$ cat src/rtl/gf_digit_collector.sv
// Output-end deserializer for the digit-serial GF(2^m) multiplier: packs MSB-first digits into M-bit words.
// Optional macro WORD_PARITY_EN adds an out_parity port carrying ^out_word.
module gf_digit_collector #(
    parameter int M = 16,
    parameter int D = 4
) (
    input  logic         clk,
    input  logic         rst,
    input  logic         in_valid,
    input  logic         in_sop,
    input  logic [D-1:0] in_digit,
    output logic         in_ready,
    output logic         out_valid,
    input  logic         out_ready,
    output logic [M-1:0] out_word,
`ifdef WORD_PARITY_EN
    output logic         out_parity,
`endif
    output logic         sop_err
);

    localparam int N   = M / D;
    localparam int CW  = (N > 1) ? $clog2(N) : 1;
    // Shift register keeps the first N-1 digits; a dummy digit-wide register when N==1.
    localparam int SHW = (N > 1) ? (M - D) : D;

    logic [CW-1:0]  r_cnt;
    logic [SHW-1:0] r_sh;
    logic [M-1:0]   r_word;
    logic           r_valid;
    logic           r_err;
    logic           w_last;
    logic           w_in_ready;
    logic           w_accept;
    logic           w_drain;
    logic [M-1:0]   w_word_next;

    assign w_last      = (r_cnt == CW'(N - 1));
    assign w_in_ready  = !(w_last && r_valid && !out_ready);
    assign w_accept    = in_valid && w_in_ready;
    assign w_drain     = r_valid && out_ready;
    assign w_word_next = M'({r_sh, in_digit});

`ifdef WORD_PARITY_EN
    logic r_parity;

    always_ff @(posedge clk or negedge rst) begin
        if (!rst) begin
            r_parity <= 1'b0;
        end else if (w_accept && (N == 1 ? in_sop : (!in_sop && w_last && r_cnt != '0))) begin
            r_parity <= ^w_word_next;
        end
    end

    assign out_parity = r_parity;
`endif

    always_ff @(posedge clk or negedge rst) begin
        if (!rst) begin
            r_cnt   <= '0;
            r_sh    <= '0;
            r_word  <= '0;
            r_valid <= 1'b0;
            r_err   <= 1'b0;
        end else begin
            r_err <= 1'b0;
            if (w_drain) begin
                r_valid <= 1'b0;
            end
            if (w_accept) begin
                if (in_sop) begin
                    if (N == 1) begin
                        r_word  <= w_word_next;
                        r_valid <= 1'b1;
                    end else begin
                        // A start-of-word mid-frame restarts assembly with this digit.
                        if (r_cnt != '0) begin
                            r_err <= 1'b1;
                        end
                        r_sh  <= SHW'(in_digit);
                        r_cnt <= CW'(1);
                    end
                end else if (r_cnt == '0) begin
                    r_err <= 1'b1;
                end else if (w_last) begin
                    r_word  <= w_word_next;
                    r_valid <= 1'b1;
                    r_cnt   <= '0;
                end else begin
                    r_sh  <= SHW'({r_sh, in_digit});
                    r_cnt <= r_cnt + CW'(1);
                end
            end
        end
    end

    assign in_ready  = w_in_ready;
    assign out_valid = r_valid;
    assign out_word  = r_word;
    assign sop_err   = r_err;

endmodule

$ cat config.mk
export PLATFORM = asap7
export DESIGN_NAME = gf_digit_collector
export DESIGN_NICKNAME = d
export VERILOG_FILES = /design/src/rtl/gf_digit_collector.sv
export SDC_FILE = /design/constraint.sdc
export NUM_CORES = 1
export LEC_CHECK = 0
export ABC_AREA = 1
export BUFFER_PORTS_ARGS = -buffer_cell BUFx4_ASAP7_75t_R
export CORE_MARGIN = 1.5
export CORE_UTILIZATION = 58
export CORNER = TC
export CTS_BUF_LIST = BUFx8_ASAP7_75t_R BUFx16f_ASAP7_75t_R
export CTS_CLUSTER_SIZE = 8
export DETAILED_ROUTE_END_ITERATION = 12
export PLACE_DENSITY = 0.8
export SYNTH_ARGS = -nofsm -noshare
export SYNTH_HDL_FRONTEND = slang
export SYNTH_SLANG_ARGS = --single-unit
export TNS_END_PERCENT = 100
$ cat constraint.sdc
# times in ps, capacitances in fF
create_clock -name clk -period 255 [get_ports clk]
set_input_delay 0 -clock clk [delete_from_list [all_inputs] [get_ports clk]]
set_output_delay 0 -clock clk [all_outputs]
set_load 0.5 [all_outputs]
==> results of run 1 <==
## layout by cell type, fill, tap and decap left out
cell type    synthesis  layout
NAND2x1             12      12
BUFx4                0      27
NOR2x2               1       1
INVx1               35      37
AOI21x1              3       3
NOR2x1              12      12
BUFx6f               4       5
OAI21x1             30      30
DFFASRHQNx1         32      32
NAND3x1             28      28
NAND2x2             20      20
AND2x2               1       1
TIEHIx1              1      32
AO21x1               1       1
BUFx2                1       8
OA21x2               3       3
BUFx8                0       6
OR3x1                1       1
INVx11               1       1
AND2x4               1       1
## sequential cells by signal, summed over array words and instances (netlist names)
| name | count |
|---|---|
| out_valid | 1 |
| r_sh | 12 |
| r_cnt | 2 |
| sop_err | 1 |
| out_word | 16 |
## layer usage
metal	global-route usage (%)	wire length, um	share of wire, %	vias up
M1	-	-	-	698
M2	12.0	162	35	1021
M3	12.7	248	54	63
M4	1.75	29	6.3	23
M5	1.98	18	3.9	0
M6	0	0	0	0
M7	0	0	0	-
## synth_stat cells
library cell,count
AND2x4,1
AOI21x1,3
NAND2x1,12
BUFx6f,4
AO21x1,1
TIEHIx1,1
INVx11,1
NAND2x2,20
OR3x1,1
BUFx4f,3
BUFx2,1
NOR2x1,12
NAND3x1,28
DFFASRHQNx1,32
OA21x2,3
NOR2x2,1
AND2x2,1
BUFx12f,4
INVx1,35
BUFx5,1
OAI21x1,30
## kinds of logic after synthesis
group	share of synthesized area, %
buffers and inverters	12.9
AOI/OAI and AO/OA	14.0
and+or+nand+nor	32.9
DFF	40.1
other	0.144
## worst paths after layout
check	to	cells past startpoint	slack [ps]	startpoint
max reg2reg	out_word[5]	5	13	r_cnt[1]
max	out_word[5]	5	13	r_cnt[1]
min in group asynchronous	out_word[12]	3	9	rst
min	r_sh[1]	4	4	in_digit[1]
min reg2reg	out_word[10]	3	66	out_word[10]
max in group asynchronous	r_sh[9]	3	206	rst
## stage by stage
step / util (%) / power (uW)
floorplan: - / 333
global placement: 68.4 / 382
detailed placement: 68.4 / 385
CTS: 71.8 / 519
global route: 71.8 / 534
finish: 71.8 / 515
## repair_timing
item | 4_1_cts | 5_1_grt
resized for setup | 0 | 0
setup buffers | 0 | 0
endpoints found under the hold margin | 42 | 0
hold buffers | 8 | 0
endpoints found under the setup margin | 0 | 0
## tightest hold or removal path: stages
cell     delay [ps]
BUFx2            15
BUFx4            25
NAND3x1          16
NAND2x1           8
## cell type report
cell class | instances | area, sq um
clock inverter | 2 | 0.0875
tie | 32 | 1.40
sequential | 32 | 12.1
timing repair buffer | 40 | 4.07
multi-input combinational | 113 | 14.2
inverter | 36 | 1.72
tap | 52 | 1.52
fill | 262 | 14.2
clock buffer | 6 | 1.05
## power by group
| part | total [uW] | switching, uW | leakage, uW | internal (uW) |
|---|---|---|---|---|
| combinational | 203 | 117 | 0.0178 | 86.4 |
| clock | 133 | 51.7 | 0.00148 | 81.0 |
| sequential | 179 | 15.2 | 0.00510 | 164 |
| total | 515 | 184 | 0.0244 | 331 |
==> impl_results.md, run 1 <==
* Port bufs at 27
* Static leakage at 0.0244 uW
* Final WS setup at roughly 13 ps
* Power Density at ~14000 nW/um^2
* Worst-Margin Slew at 153 ps
* Top cell type's share of synthesized area at 40.1%
* Die H at between 10 and 15 um
* Final wirelength at 458 um
* GPL Wtd Cong at roughly 0.5
* Skew-Pair Late Insertion Delay at 47 ps
* Vias per inst at 5.77
* Avg WL per Cell at 1.46 um
* CP Max Fanout at 18
* Synthesized area at 30.3 sq um
* Yosys reg bits at 32
* Mean Syn Cell Area at 0.155 sq um
* Synthesis Warnings at 1
* Hold_ws at 3.78 ps
* Vias in the first global route at about 1700
* Max-cap violations at 0
* Pin count of the biggest net entering global routing at 33
* Drt pass-1 iters at 2
* Total grt overflow at 0
* CTS Buf Count at 5
* DR iter-0 viols at 15
* Pre-CTS setup slack at about 14 ps
* Layout Cells excl Fill at 313
* Critical path data required time at 284 ps
* Placed cells at 297
* Ports at 28
* Post-DP HPWL at 325 um
* Bufs and invs on worst path at 1
* Class of the worst hold path: in2reg
* DRT antenna net count at 0
* Skew final at 1.92 ps
* N_diodes at 0
* Max Freq at 4.13 GHz
* Gate Count Post-Synth at 195
* Remaining DRCs at 0
* CTS Root Cell: BUFx8
* Slew Limit Fails at 0
* Placed standard-cell area at 34.5 sq um
* TNS Setup at 0 ps
* Area leader, netlist: DFFASRHQNx1
* Critical path class: reg2reg
* RSZ-0062 raised after global routing: false
* Slowest stage cell, crit path: DFFASRHQNx1
* CTS H-tree depth at 2
* Crit. End Element: flip-flop
* Overall routing resource usage at under 10%
* Cell variety after synth at 21
* Clk sinks at 32
* Row cnt at 26
* Die X-Extent at 10.2 um
* Min Clock Period, post-route at between 200 and 250 ps
* Top post-synthesis cells by area: DFFASRHQNx1 (40%), NAND3x1 (15%), OAI21x1 (12%)
* Area Overhead vs Synth at 19.5%
* CP top delay family: simple AND/OR/NAND/NOR gates
* Die area at approximately 100 sq um
* Share of layout cells above drive strength 1 at 28.0%
* Vias at 1805
* Startpoint types: flip-flop
* Period utilization at 95.0%
* CP Cell Sequence: NOR2x2, AND2x4, INVx11, OAI21x1, NAND2x2
* Clock buffer depth at 2
* CTS tree: built
* Crit path DAT at 271 ps
* Maximum vdd ir drop at 4.35 mV
* Count of final setup violators at 0
* Largest stage delay, worst path at 77 ps
* Outcome: finished, final reports clean
* Clk pin slew, worst setup/hold paths at between 10 and 15 ps
* Final #Nets at roughly 270
* First-pass GRT wire length at 770 um
* Initial Utilization at between 60% and 70%
* Hold Fails Final Rpt at 0
* Worst rel slew slack at between 50% and 60%
* Core Area at a little over 50 sq um
* Sequential fraction of the synthesis area at approximately two fifths
* Post-route design area at 36.2 sq um
Power figures use the tool's default switching activity.
==> inputs of run 2 (changes only) <==
--- a/config.mk
+++ b/config.mk
@@ -5,10 +5,9 @@
 export SDC_FILE = /design/constraint.sdc
 export NUM_CORES = 1
 export LEC_CHECK = 0
-export ABC_AREA = 1
 export BUFFER_PORTS_ARGS = -buffer_cell BUFx4_ASAP7_75t_R
 export CORE_MARGIN = 1.5
-export CORE_UTILIZATION = 58
+export CORE_UTILIZATION = 57
 export CORNER = TC
 export CTS_BUF_LIST = BUFx8_ASAP7_75t_R BUFx16f_ASAP7_75t_R
 export CTS_CLUSTER_SIZE = 8
==> impl_results.md, run 2 <==
* Ports at 28 (unchanged)
* Async S/R FF share, synth at 100% (unchanged)
* Commonest non-fill, non-tap cell in the layout: INVx1
* Worst-Margin Slew at 137 ps (-16.5 ps)
* CTS Hold Bufs at 3 (-5)
* Multi-input gate area at 8.31 sq um (-42%)
* DR iter-0 viols at 38 (+23)
* RSZ-0062 raised after global routing: false
* Final core occ at 74.5% (+2.7 points)
* Area leader, netlist: DFFASRHQNx1
* Flop pwr share at 41.7% (+6.9 points)
* DRT antenna net count at 0 (unchanged)
* Synth top cells by count: INVx1 (33), DFFASRHQNx1 (32), AND5x1 (16)
* Crit. End Element: flip-flop
* Crit path DAT at 265 ps (-6 ps)
* Post-CTS sizing at 0 (unchanged)
* Vias at 1658 (-8.1%)
* Initial Utilization at 59.7% (-0.37 points)
* Remaining DRCs at 0 (unchanged)
* Area Overhead vs Synth at 24.8%
* Top cell type's share of synthesized area at 51.4% (+11 points)
* Slew Limit Fails at 0 (unchanged)
* Yosys reg bits at 32 (unchanged)
* Main flop type after synthesis: DFFASRHQNx1
* Fillers at 186 (-29%)
* Final #Nets at 226 (-16%)
* CP Max Fanout at 19 (+1)
* Final wirelength at 433 um (-5.5%)
* Skew-Pair Late Insertion Delay at 47 ps (about the same)
* Cell variety after synth at 24 (+14%)
* Max-cap violations at 0 (unchanged)
* Most frequent cells in the layout: INVx1 (33), DFFASRHQNx1 (32), TIEHIx1 (32), BUFx4 (27), AND5x1 (16)
* Skew final at 1.71 ps (-0.214 ps)
* Total grt overflow at 0 (unchanged)
* Avg WL per Cell at 1.64 um (+12%)
* M4 Track Usage GR at 2.66% (+0.91 points)
* Clock buffer depth at 2 (unchanged)
* Gate Count Post-Synth at 158 (-19%)
* GR Util M3 at 13.4% (+0.73 points)
* Critical path data required time at 284 ps (about the same)
* Sequential fraction of the synthesis area at 51.4% (+11 points)
* First-pass GRT wire length at 734 um (-4.7%)
* Period utilization at 92.6% (-2.4 points)
* Top Usage Layer GRT: M3
* Die X-Extent at 9.44 um (-7.7%)
* Clk sinks at 32 (unchanged)
* CTS Buf Count at 5 (unchanged)
* Outcome: finished, final reports clean
* Setup repair bufs after CTS at 0 (unchanged)
* Mean Syn Cell Area at 0.149 sq um (-3.7%)
* N_diodes at 0 (unchanged)
* Startpoint types: flip-flop
* GPL Wtd Cong at 0.487 (-3.8%)
* Min Clock Period, post-route at 236 ps (-6.08 ps)
* Tot Pwr at 631 uW (+23%)
* Core Area at 39.6 sq um (-22%)
* Overall routing resource usage at 6.48% (+0.61 points)
* Synthesis Warnings at 1 (unchanged)
* Port bufs at 27 (unchanged)
* TNS Setup at 0 ps (unchanged)
* Vias per inst at 6.28 (+8.9%)
* Maximum vdd ir drop at 7.69 mV (+77%)
* Hold Fails Final Rpt at 0 (unchanged)
* Count leader, synth: INVx1
* Drt pass-1 iters at 2 (unchanged)
* Row cnt at 23 (-12%)
* Internal power at 439 uW (+33%)
* Switching Share at 30.4% (-5.2 points)
* Count of final setup violators at 0 (unchanged)
* Power Density at 21400 nW/um^2 (+51%)
* Worst rel slew slack at 57.3% (+5.2 points)
* Reg2Reg Depth at 4 (-1)
* Critical path class: reg2reg
* Combinational share of power at 34.9% (-4.5 points)
* Largest register FFs at 16 (unchanged)
* Die area at 89.1 sq um (-15%)
* CTS Root Cell: BUFx8
* Register area at 12.1 sq um (unchanged)
* Vias in the first global route at 1584 (-7.1%)
* CTS tree: built
* Max Freq at 4.24 GHz (+2.6%)
* Top post-synthesis cells by area: DFFASRHQNx1 (51%), AND5x1 (7.9%), AOI21x1 (6.4%)
* CTS H-tree depth at 2 (unchanged)
* Clk pin slew, worst setup/hold paths at 14 ps (about the same)
* Static leakage at 0.0192 uW (-21%)
* Pin count of the biggest net entering global routing at 33 (unchanged)
* Global-route M2 utilization at 12.9% (+0.97 points)
* Class of the worst hold path: in2reg
* Share of layout cells above drive strength 1 at 23.9% (-4.1 points)
* Clock power share at 23.4% (-2.4 points)
* Post-DP HPWL at 309 um (-4.8%)
* Hold depth at 3 (-1)
* Die H at 9.44 um (-7.7%)
* Post-route design area at 29.5 sq um (-19%)
* Psw at 192 uW (+4.7%)
* Placed standard-cell area at 28.0 sq um (-19%)
* Synthesized area at 23.6 sq um (-22%)
-- run 2: cell types whose count changed after synthesis, moves of 10 or more --
cell,delta
OAI21x1,-29
NAND3x1,-28
NAND2x2,-20
AND5x1,+16
AO32x1,+11
AOI21x1,+10
NOR2x1,-10
-- run 2: layout make-up --
cell class | count | area share (%)
inverter | 33 | 4.90
tie | 32 | 4.75
timing repair buffer | 36 | 12.1
multi-input combinational | 77 | 28.2
clock buffer | 7 | 4.15
sequential | 32 | 41.1
clock inverter | 1 | 0.247
tap | 46 | 4.55
-- run 2: layer usage --
layer / routed length [um] / vias to the layer above / part of all wire, %
M1: - / 634 / -
M2: 142 / 892 / 33
M3: 236 / 108 / 55
M4: 38 / 24 / 8.8
M5: 15 / 0 / 3.5
M6: 0 / 0 / 0
M7: 0 / - / 0
-- run 2: power groups by stage --
stage          clock [uW]  sequential (uW)  combinational (uW)
4_1_cts               149              264                 223
5_1_grt               154              268                 234
2_1_floorplan           0              260                 149
3_5_place_dp            0              267                 221
3_3_place_gp            0              264                 217
6_report              148              263                 221
-- run 2: worst max-delay path, stage by stage (launching register included) --
cell         delay, ps
DFFASRHQNx1         77
NOR2x1              28
BUFx6f              30
NAND2x1             43
AO32x1              37
-- run 2: worst paths after layout --
path	start	endpoint	slack, ps
setup reg to reg	r_cnt[1]	r_sh[4]	19
min in group asynchronous	rst	out_word[10]	15
setup / recovery	r_cnt[1]	r_sh[4]	19
max in group asynchronous	rst	r_sh[0]	214
hold / removal	in_digit[3]	out_word[3]	1
hold reg to reg	out_word[12]	out_word[12]	57
-- run 2: cells by family after synthesis --
kind of cell    synth area share (%)
buf+inv                         13.3
flops                           51.4
compound gates                  18.5
simple gates                    16.7
other cells                    0.185
-- run 2: metrics by stage --
stage,worst slack (ps),std cells,hold WS [ps]
finish,19.0,264,1.48
global route,14.9,264,0.771
CTS,22.8,264,1.34
detailed placement,21.1,253,17.7
global placement,30.2,253,17.9
floorplan,32.5,189,-21.2
